$ cat src/rtl/adc_capture_ctrl.sv
// ADC capture controller: triggers, decimates and writes packed
// sample sets from the SYZYGY deserialiser into the sample FIFO.
//
// Ports:
//   adc_data_clk, reset    clock, synchronous active-high reset
//   adc_data, adc_valid    packed channel samples and their strobe
//   arm, abort             start a capture / return to IDLE
//   trig_mode, sw_trig     trigger source and software trigger
//   trig_level             signed level-trigger threshold
//   decim                  keep 1 of every decim+1 sample sets
//   capture_len            words per capture, 0 = continuous
//   fifo_prog_full         FIFO cannot accept a burst
//   fifo_busy              FIFO reset in progress
//   fifo_din, fifo_wr_en   FIFO write port
//   state, done            capture state and completion level
//   overflow               sticky, a kept sample was dropped
//   words_written          writes in the current capture
module adc_capture_ctrl #(
    parameter int NUM_CH   = 2,
    parameter int SAMPLE_W = 16,
    parameter int TRIG_CH  = 0
) (
    input  logic                       adc_data_clk,
    input  logic                       reset,
    input  logic [NUM_CH*SAMPLE_W-1:0] adc_data,
    input  logic                       adc_valid,
    input  logic                       arm,
    input  logic                       abort,
    input  logic [1:0]                 trig_mode,
    input  logic                       sw_trig,
    input  logic [SAMPLE_W-1:0]        trig_level,
    input  logic [15:0]                decim,
    input  logic [31:0]                capture_len,
    input  logic                       fifo_prog_full,
    input  logic                       fifo_busy,
    output logic [NUM_CH*SAMPLE_W-1:0] fifo_din,
    output logic                       fifo_wr_en,
    output logic [1:0]                 state,
    output logic                       done,
    output logic                       overflow,
    output logic [31:0]                words_written
);

    typedef enum logic [1:0] {
        S_IDLE  = 2'd0,
        S_ARMED = 2'd1,
        S_CAPT  = 2'd2,
        S_DONE  = 2'd3
    } state_t;

    state_t st_q, st_d;

    logic [1:0]                 mode_q;
    logic [15:0]                decim_q;
    logic [31:0]                len_q;
    logic signed [SAMPLE_W-1:0] lvl_q;
    logic signed [SAMPLE_W-1:0] prev_q;
    logic                       prev_vld_q;
    logic                       sw_pend_q;
    logic [15:0]                dcnt_q;

    logic signed [SAMPLE_W-1:0] cur;
    logic                       trig;
    logic                       fire;
    logic                       keep;
    logic                       blocked;
    logic                       wr;
    logic                       drop;
    logic                       last;
    logic                       arm_ok;
    logic [31:0]                ww_inc;

    assign cur = adc_data[TRIG_CH*SAMPLE_W +: SAMPLE_W];

    always_comb begin
        trig = 1'b0;
        case (mode_q)
            2'd0: trig = 1'b1;
            2'd1: trig = sw_pend_q | sw_trig;
            2'd2: trig = prev_vld_q
                       && (prev_q < lvl_q)
                       && (lvl_q <= cur);
            2'd3: trig = prev_vld_q
                       && (prev_q >= lvl_q)
                       && (lvl_q > cur);
            default: trig = 1'b0;
        endcase
    end

    always_comb begin
        fire    = (st_q == S_ARMED) && adc_valid && trig;
        // The triggering set is always kept; in CAPTURE the
        // decimation counter decides.
        keep    = fire
                || ((st_q == S_CAPT) && adc_valid
                    && (dcnt_q == 16'd0));
        blocked = fifo_prog_full | fifo_busy;
        wr      = keep && !blocked && !abort;
        drop    = keep && blocked && !abort;
        ww_inc  = words_written + 32'd1;
        last    = wr && (len_q != 32'd0) && (ww_inc == len_q);
        arm_ok  = arm && ((st_q == S_IDLE) || (st_q == S_DONE));

        st_d = st_q;
        if (abort) begin
            st_d = S_IDLE;
        end else if (arm_ok) begin
            st_d = S_ARMED;
        end else if (last) begin
            st_d = S_DONE;
        end else if (fire) begin
            st_d = S_CAPT;
        end
    end

    always_ff @(posedge adc_data_clk) begin
        if (reset) begin
            st_q          <= S_IDLE;
            mode_q        <= 2'd0;
            decim_q       <= 16'd0;
            len_q         <= 32'd0;
            lvl_q         <= '0;
            prev_q        <= '0;
            prev_vld_q    <= 1'b0;
            sw_pend_q     <= 1'b0;
            dcnt_q        <= 16'd0;
            fifo_din      <= '0;
            fifo_wr_en    <= 1'b0;
            overflow      <= 1'b0;
            words_written <= 32'd0;
        end else begin
            st_q       <= st_d;
            fifo_wr_en <= wr;
            if (wr) begin
                fifo_din <= adc_data;
            end

            if (arm_ok && !abort) begin
                mode_q        <= trig_mode;
                decim_q       <= decim;
                len_q         <= capture_len;
                lvl_q         <= trig_level;
                prev_vld_q    <= 1'b0;
                overflow      <= 1'b0;
                words_written <= 32'd0;
            end else begin
                if (wr) begin
                    words_written <= ww_inc;
                end
                if (drop) begin
                    overflow <= 1'b1;
                end
                if ((st_q == S_ARMED) && adc_valid) begin
                    prev_q     <= cur;
                    prev_vld_q <= 1'b1;
                end
            end

            // Pending software trigger lives only while ARMED.
            sw_pend_q <= (st_q == S_ARMED)
                      && (st_d == S_ARMED)
                      && (sw_pend_q || sw_trig);

            if (fire) begin
                dcnt_q <= decim_q;
            end else if ((st_q == S_CAPT) && adc_valid) begin
                if (dcnt_q == 16'd0) begin
                    dcnt_q <= decim_q;
                end else begin
                    dcnt_q <= dcnt_q - 16'd1;
                end
            end
        end
    end

    assign state = st_q;
    assign done  = (st_q == S_DONE);

endmodule

$ cat config.mk
export PLATFORM = asap7
export DESIGN_NAME = adc_capture_ctrl
export DESIGN_NICKNAME = d
export VERILOG_FILES = /design/src/rtl/adc_capture_ctrl.sv
export SDC_FILE = /design/constraint.sdc
export NUM_CORES = 1
export LEC_CHECK = 0
export BUFFER_PORTS_ARGS = -buffer_cell BUFx2_ASAP7_75t_R
export CORE_MARGIN = 1
export CORE_UTILIZATION = 30
export CORNER = TC
export CTS_CLUSTER_SIZE = 12
export DETAILED_ROUTE_END_ITERATION = 6
export REMOVE_ABC_BUFFERS = 1
export SYNTH_ARGS = -nofsm -noshare
export SYNTH_HDL_FRONTEND = slang
export SYNTH_SLANG_ARGS = --single-unit
$ cat constraint.sdc
# times in ps, capacitances in fF
create_clock -name adc_data_clk -period 1250 [get_ports adc_data_clk]
set_input_delay 62.5 -clock adc_data_clk [delete_from_list [all_inputs] [get_ports adc_data_clk]]
set_output_delay 62.5 -clock adc_data_clk [all_outputs]
set_load 1 [all_outputs]
==> results_dict.tcl, run 1 <==
set metrics [dict create \
    status "complete, no violations" \
    slowest_delay_ps 116 \
    h-tree-depth 4 \
    irDropWorstVdd_uv 1140 \
    cp_max_fo 74 \
    pwr-share-comb_pct 18.6 \
    synth.distinct_cells 43 \
    drt_iter0_markers 299 \
    relSlewSlack_pct 19.0 \
    clk_path_buf_depth 2 \
    synth_cells 1029 \
    placed_area_um2 145 \
    drive_gt1_share_pct 46.4 \
    drcViolationCount 0 \
    nets 1341 \
    wirelength_um 3150 \
    portBuffers 174 \
    insertion_delay_ps 91 \
    dp.final_hpwl_um 2260 \
    p_leak_nw 144 \
    ys_ff_latch 168 \
    crit_family "simple AND/OR/NAND/NOR gates" \
    critPathBufInv 2 \
    die_y_um 23.0 \
    viasPerCell 7.12 \
    min_period_ps 655 \
    initial_utilization_pct 30.4 \
    first_pass_iters 4 \
    worstPathArrival_ps 731 \
    ys_warn_count 1 \
    die_w_um 23.0 \
    p_switching_mw 0.102 \
    n_antenna_cell 0 \
    drv_slew 0 \
    syn_to_final_growth_pct 17.6 \
    rsz0062_at_grt "false" \
    max_cap_violations 0 \
    max_freq_mhz 1530 \
    avgSynthCellArea_um2 0.129 \
    routedWlPerCell_um 2.25 \
    ant_nets 0 \
    critPathKind "reg -> reg" \
    overflow 0 \
    seqPwrFrac_pct 44.5 \
    crit_required_ps 1326 \
    final_util_pct 35.8 \
    grt_max_degree 75 \
    cts_buffers 17 \
    final_cell_mix "255 x BUFx2, 168 x DFFHQNx1, 132 x NAND2x1" \
    clkPwrFrac_pct 36.8 \
    finalPower_mw 0.393 \
    crit_path_top_delay_cell "NAND2x1" \
    hold_slack_ps 10.6 \
    endpoint_kind "flip-flop" \
    critPathLaunchType "flip-flop" \
    period_share_pct 52.4 \
    design_area_um2 156 \
    grt_pass1_wl_um 4850 \
    synthesis.area_um2 133 \
    worstReg2RegStart "state[0]$_SDFF_PP0_" \
    hold_start "adc_data[5]" \
    finClkSkew_ps 6.74 \
    setup.worst_path.start "state[0]$_SDFF_PP0_" \
    hold_path_class "in -> reg" \
    first_global_vias 9304 \
    die_area_um2 530 \
    clock-root-buffer "BUFx4" \
    clock-sinks 168 \
    core_um2 436 \
    finalSetupTns_ps 0 \
    num_vias 9982 \
    setup_violations 0 \
    ys_seq_area_share_pct 37.0 \
    tightest_slew_ps 259 \
    netSwitchingFraction_pct 26.1 \
    grtUsageTotal_pct 7.28 \
    cp_cell_sequence "INVx1, AND2x2, NAND2x1, AO31x2, AO21x2, BUFx3, OR2x2, OA211x2" \
    post-cts-setup-buffers 0 \
    layout_commonest_cell "BUFx2" \
    n_fill_cell 2117 \
    dp_slack_ps 606 \
    num_rows 77 \
    boundaryPins 175 \
    p_per_area_nw_per_um2 2520 \
    cts_tree "done" \
    setup_slack_ps 595 \
    internal_power_mw 0.291 \
    gp_congestion 0.538 \
    final_cells 1401 \
    placed_cells 1292 \
    clk_pin_slew_ps 16 \
    hold_viol 0 \
]
==> flip-flops by register name, indices dropped and copies added, names as in the netlist, 2 cells and up <==
signal and count:
decim_q 16, mode_q 2, prev_q 16, lvl_q 16, state 2, dcnt_q 16
len_q 32, fifo_din 32, words_written 32
==> timing repair <==
| action | CTS | global route |
|---|---|---|
| resized for setup | 0 | 0 |
| hold buffers | 69 | 9 |
| endpoints found under the hold margin | 70 | 15 |
==> layer usage <==
metal  routed length (µm)  share of wire, %  track usage [%]
M4                    239               7.6             2.48
M5                    124               3.9             2.81
M6                      0                 0                0
M2                   1300                41             16.5
M7                      0                 0                0
M3                   1480                47             14.0
==> cells in the mapped netlist (all sizes together) <==
library cell,count,area (µm²)
AO211,1,0.233
AOI221,2,0.408
BUF,70,5.42
OA211,129,15.0
INV,120,5.25
MAJ,6,0.787
NOR3,3,0.481
OR3,41,3.59
AND2,20,1.81
AO32,6,0.700
AO21,34,2.97
AO221,2,0.292
XOR2,20,3.21
OR5,10,1.17
AND3,36,3.16
OA22,2,0.292
OA31,1,0.219
DFFHQN,168,49.0
AND5,11,1.28
AO31,1,0.233
AND4,14,1.43
OR4,20,2.06
NAND3,1,0.160
OR2,41,3.67
NAND2,132,11.5
NOR2,17,1.49
XNOR2,48,7.80
AO22,6,0.787
AOI21,9,1.05
AOI22,1,0.146
OAI22,2,0.292
OAI21,29,3.38
OA21,15,1.53
AOI211,2,0.350
AO33,9,1.31
==> cell type report <==
type	count	area, µm²	share of cell area (%)
well taps	154	4.49	2.88
clock buffers	27	5.07	3.26
repair buffers	257	18.8	12.1
multi-input cells	671	72.9	46.8
inverters	120	5.28	3.39
flip-flops and latches	168	49.0	31.4
clock inverters	4	0.292	0.187
==> kinds of logic (layout without fill, tap and decap cells) <==
group | count (synthesis) | after routing | synth area share (%)
xor gates and xnor gates | 68 | 68 | 8.30
adders and majority gates | 6 | 6 | 0.594
buffers and inverters | 190 | 408 | 8.05
DFF | 168 | 168 | 37.0
AOI/OAI and AO/OA | 251 | 251 | 22.1
and+or+nand+nor | 346 | 346 | 24.0
==> path summary, 6_finish.rpt <==
path / to / slack [ps] / depth (start not counted)
max: fifo_din[29]$_SDFFE_PP0P_ / 595 / 8
min reg2reg: overflow$_SDFFE_PP0P_ / 53 / 1
max reg2reg: fifo_din[29]$_SDFFE_PP0P_ / 595 / 8
min: fifo_din[5]$_SDFFE_PP0P_ / 11 / 2
==> power groups by stage <==
stage	Combinational, mW	Sequential [mW]	Clock [mW]
floorplan	0.0581	0.179	0
global placement	0.0691	0.180	0
detailed placement	0.0693	0.180	0
CTS	0.0733	0.175	0.148
global route	0.0774	0.175	0.153
finish	0.0733	0.175	0.145
Power figures use the tool's default switching activity.
==> run 2: changes to the inputs <==
Clock period 1250 ps to 680 ps, I/O delays scaled along.
==> results_dict.tcl, run 2 (synthesis results as in run 1) <==
set metrics [dict create \
    cts_hold_buf 214 \
    top_regs "fifo_din (32), len_q (32), words_written (32)" \
    portBuffers 174 \
    worstRegToRegCells 11 \
    r2r_end "state[0]$_SDFF_PP0_" \
    grtUsageTotal_pct 7.58 \
    clk_pin_slew_ps 20 \
    boundaryPins 175 \
    placed_cells 1294 \
    crit_path_top_delay_cell "OR5x1" \
    worstPathArrival_ps 654 \
    min_period_ps 576 \
    gp_congestion 0.549 \
    syn_to_final_growth_pct 28.8 \
    n_antenna_cell 0 \
    insertion_delay_ps 92 \
    relSlewSlack_pct 29.9 \
    layout_commonest_cell "BUFx2" \
    clock-sinks 168 \
    grt_max_degree 134 \
    drcViolationCount 0 \
    drt_iter0_markers 213 \
    critPathLaunchType "flip-flop" \
    hold_slack_ps 7.87 \
    setup.worst_path.start "words_written[1]$_SDFFE_PP0P_" \
    nets 1515 \
    die_w_um 23.0 \
    hold_start "capture_len[26]" \
    hold_path_end "len_q[26]$_SDFFE_PP0P_" \
    viasPerCell 6.74 \
    endpoint_kind "flip-flop" \
    cp_max_fo 15 \
    crit_required_ps 757 \
    cp_cell_sequence "OR5x1, OR4x2, OR3x1, OR2x2, XNOR2x1, XNOR2x1, OR4x1, OR4x1, OR4x1, AOI211x1, BUFx2" \
    critPathKind "reg -> reg" \
    irDropWorstVdd_uv 2200 \
    h-tree-depth 4 \
    routedWlPerCell_um 2.09 \
    status "complete, no violations" \
    final_cells 1576 \
    cts_buffers 17 \
    rsz0062_at_grt "false" \
    max_freq_mhz 1730 \
    whs_path_depth 4 \
    initial_utilization_pct 30.4 \
    cts_resized 0 \
    core_um2 436 \
    cts_tree "done" \
    num_rows 77 \
    ant_nets 0 \
    dp.final_hpwl_um 2220 \
    max_cap_violations 0 \
    finClkSkew_ps 6.41 \
    first_pass_iters 4 \
    overflow 0 \
    slowest_delay_ps 88 \
    setup_slack_ps 104 \
    num_vias 10600 \
    die_area_um2 530 \
    post-cts-setup-buffers 0 \
    hold_path_class "in -> reg" \
    final_cell_mix "424 x BUFx2, 168 x DFFHQNx1, 132 x NAND2x1" \
    clk_path_buf_depth 2 \
    finalPower_mw 0.793 \
    period_share_pct 84.8 \
    regToRegSetupSlack_ps 104 \
    die_y_um 23.0 \
    p_leak_nw 160 \
    cpMostUsedCell "OR4x1" \
    m2Wirelength_um 1370 \
    dp_slack_ps 132 \
    drv_slew 0 \
    route.m3.wl_um 1580 \
    tightest_slew_ps 224 \
    drive_gt1_share_pct 53.0 \
    first_global_vias 9909 \
    hold_viol 0 \
    clock-root-buffer "BUFx4" \
    setup_violations 0 \
    wl_m4_um 233 \
    grt_pass1_wl_um 5080 \
    wirelength_um 3300 \
    p_per_area_nw_per_um2 4650 \
    worstReg2RegStart "words_written[1]$_SDFFE_PP0P_" \
]
## run 2: changes by cell type in the layout (fill, tap and decap cells not counted)
cell	change
INVx3	-3
BUFx10	-2
BUFx6f	+1
BUFx4f	-2
CKINVDCx5p33	+2
BUFx2	+169
BUFx24	+4
INVx5	+4
CKINVDCx6p67	+1
INVx6	+1
## run 2: area by class of cell
type / count / area (µm²)
Fill cell: 2119 / 265
Multi-Input combinational cell: 671 / 72.9
Sequential cell: 168 / 49.0
Timing Repair Buffer: 431 / 31.7
Clock buffer: 23 / 5.76
Inverter: 120 / 5.28
Tap cell: 154 / 4.49
Clock inverter: 9 / 1.59
## run 2: report_power, final
group	leakage [nW]	switching, mW	internal [mW]	total, mW
Clock	10.1	0.130	0.191	0.321
Combinational	113	0.0674	0.0844	0.152
Sequential	37.2	0.0131	0.308	0.321
## run 2: metal layers
metal	up-vias	global-route usage, %	share of wire (%)
M5	0	2.72	3.6
M4	109	2.51	7.1
M2	5735	17.2	41
M7	-	0	0
M3	455	14.7	48
M1	4317	-	-
M6	0	0	0
## run 2: stage by stage
step / area (µm²) / setup TNS (ps) / utilization [%]
6_report: 171 / 0 / 39.2
3_3_place_gp: 145 / 0 / 33.3
5_1_grt: 171 / 0 / 39.2
4_1_cts: 168 / 0 / 38.6
3_5_place_dp: 145 / 0 / 33.3
2_1_floorplan: 127 / -3687 / -
## run 2: worst max-delay path by stage
| stage | slack, ps | to |
|---|---|---|
| global route | 89 | state[0]$_SDFF_PP0_ |
| floorplan | -76 | words_written[0]$_SDFFE_PP0P_ |
| detailed placement | 132 | state[0]$_SDFF_PP0_ |
| finish | 104 | state[0]$_SDFF_PP0_ |
| CTS | 111 | state[0]$_SDFF_PP0_ |
| global placement | 138 | words_written[0]$_SDFFE_PP0P_ |
## run 2: critical path: cells and delay by family, from the launching register on
| kind | cells | cell delay [ps] |
|---|---|---|
| XOR/XNOR | 2 | 49 |
| AND/OR/NAND/NOR | 7 | 387 |
| AO/OA/AOI/OAI | 1 | 16 |
| buffers and inverters | 1 | 21 |
| flip-flops | 1 | 81 |
==> run 3: changes to the inputs <==
Clock period 680 ps to 570 ps, I/O delays scaled along.
==> results_dict.tcl, run 3 (synthesis results as in run 1) <==
set metrics [dict create \
    status "complete, no violations" \
    portBuffers 174 \
    seqCellArea_um2 49.0 \
    num_rows 77 \
    final_cell_mix "465 x BUFx2, 168 x DFFHQNx1, 132 x NAND2x1" \
    worstPathArrival_ps 602 \
    num_vias 10800 \
    finClkSkew_ps 10.7 \
    tightest_slew_ps 190 \
    grt_max_degree 134 \
    period_share_pct 92.2 \
    top_regs "fifo_din (32), len_q (32), words_written (32)" \
    dp.final_hpwl_um 2260 \
    drcViolationCount 0 \
    finalSetupTns_ps 0 \
    routedWlPerCell_um 2.05 \
    n_fill_cell 2153 \
    cts_tree "done" \
    overflow 0 \
    p_leak_nw 165 \
    placed_cells 1302 \
    viasPerCell 6.68 \
    drt_iter0_markers 201 \
    setup_slack_ps 44.2 \
    relSlewSlack_pct 40.7 \
    initial_utilization_pct 30.4 \
    syn_to_final_growth_pct 30.3 \
    post-cts-setup-buffers 0 \
    first_global_vias 10100 \
    clk_pin_slew_ps 16 \
    wirelength_um 3320 \
    setup_violations 0 \
    core_um2 436 \
    critPathKind "reg -> reg" \
    rsz0062_at_grt "false" \
    clk_path_buf_depth 2 \
    gp_congestion 0.552 \
    layout_commonest_cell "BUFx2" \
    boundaryPins 175 \
    crit_required_ps 646 \
    drive_gt1_share_pct 54.4 \
    max_cap_violations 0 \
    irDropWorstVdd_uv 2300 \
    drv_slew 0 \
    insertion_delay_ps 95 \
    cp_max_fo 15 \
    ant_nets 0 \
    dp_slack_ps 61.3 \
    clock-root-buffer "BUFx4" \
    h-tree-depth 4 \
    die_w_um 23.0 \
    endpoint_kind "flip-flop" \
    grt_pass1_wl_um 5150 \
    max_freq_mhz 1900 \
    final_cells 1621 \
    hold_path_class "in -> reg" \
    multiInputGateArea_um2 72.9 \
    clock-sinks 168 \
    min_period_ps 526 \
    die_y_um 23.0 \
    critPathLaunchType "flip-flop" \
    p_per_area_nw_per_um2 5270 \
    cts_buffers 17 \
    final_util_pct 39.7 \
    hold_slack_ps 9.52 \
    nets 1560 \
    n_antenna_cell 0 \
    hold_viol 0 \
    grtUsageTotal_pct 7.67 \
    die_area_um2 530 \
    first_pass_iters 4 \
]
-- run 3: cell types whose count changed in the layout (fill, tap and decap cells not counted), moves of 2 or more --
| cell | previous run | this run |
|---|---|---|
| INVx5 | 4 | 0 |
| BUFx24 | 5 | 2 |
| BUFx2 | 424 | 465 |
| BUFx4f | 0 | 3 |
| BUFx6f | 1 | 4 |
| BUFx3 | 5 | 10 |
| BUFx10 | 18 | 21 |
| CKINVDCx5p33 | 2 | 0 |
-- run 3: report_power, final --
group,switching (mW),internal [mW],total [mW]
Clock,0.134,0.205,0.339
Combinational,0.0821,0.106,0.188
Sequential,0.0156,0.368,0.384
-- run 3: cell type report --
cell class,instances,share of cell area [%]
clock buffer,30,3.30
clock inverter,2,0.0844
inverter,120,3.05
multi-input combinational,671,42.2
sequential,168,28.4
tap,154,2.60
timing repair buffer,476,20.4
-- run 3: routing by layer --
metal	GRT usage (%)	wire, µm	part of all wire [%]	up-vias
M6	0	0	0	0
M1	-	-	-	4407
M4	2.75	259	7.8	103
M3	14.8	1580	48	525
M5	2.35	103	3.1	0
M7	0	0	0	-
M2	17.7	1380	42	5793
-- run 3: final timing paths --
check / from / to / slack, ps / cells past startpoint
setup / recovery: words_written[7]$_SDFFE_PP0P_ / state[0]$_SDFF_PP0_ / 44 / 11
hold / removal: adc_data[9] / fifo_din[9]$_SDFFE_PP0P_ / 10 / 4
setup reg to reg: words_written[7]$_SDFFE_PP0P_ / state[0]$_SDFF_PP0_ / 44 / 11
hold reg to reg: overflow$_SDFFE_PP0P_ / overflow$_SDFFE_PP0P_ / 54 / 1
-- run 3: repair_timing --
| action | in CTS | in global routing |
|---|---|---|
| hold endpoints to repair | 120 | 30 |
| hold buffers | 264 | 23 |
| resized for setup | 0 | 0 |
-- run 3: critical path, stage by stage, from the launching register on --
cell	delay, ps
DFFHQNx1	77
OR4x1	60
OR4x2	76
OR3x1	60
OR2x2	37
XNOR2x1	26
XNOR2x1	24
OR4x1	33
OR4x1	39
OR4x1	40
AOI211x1	15
BUFx2	20
-- run 3: metrics by stage --
step / area, µm² / power, mW
final: 173 / 0.911
after global routing: 173 / 0.941
after CTS: 171 / 0.916
after detailed placement: 146 / 0.549
after global placement: 146 / 0.549
after floorplan: 127 / 0.520
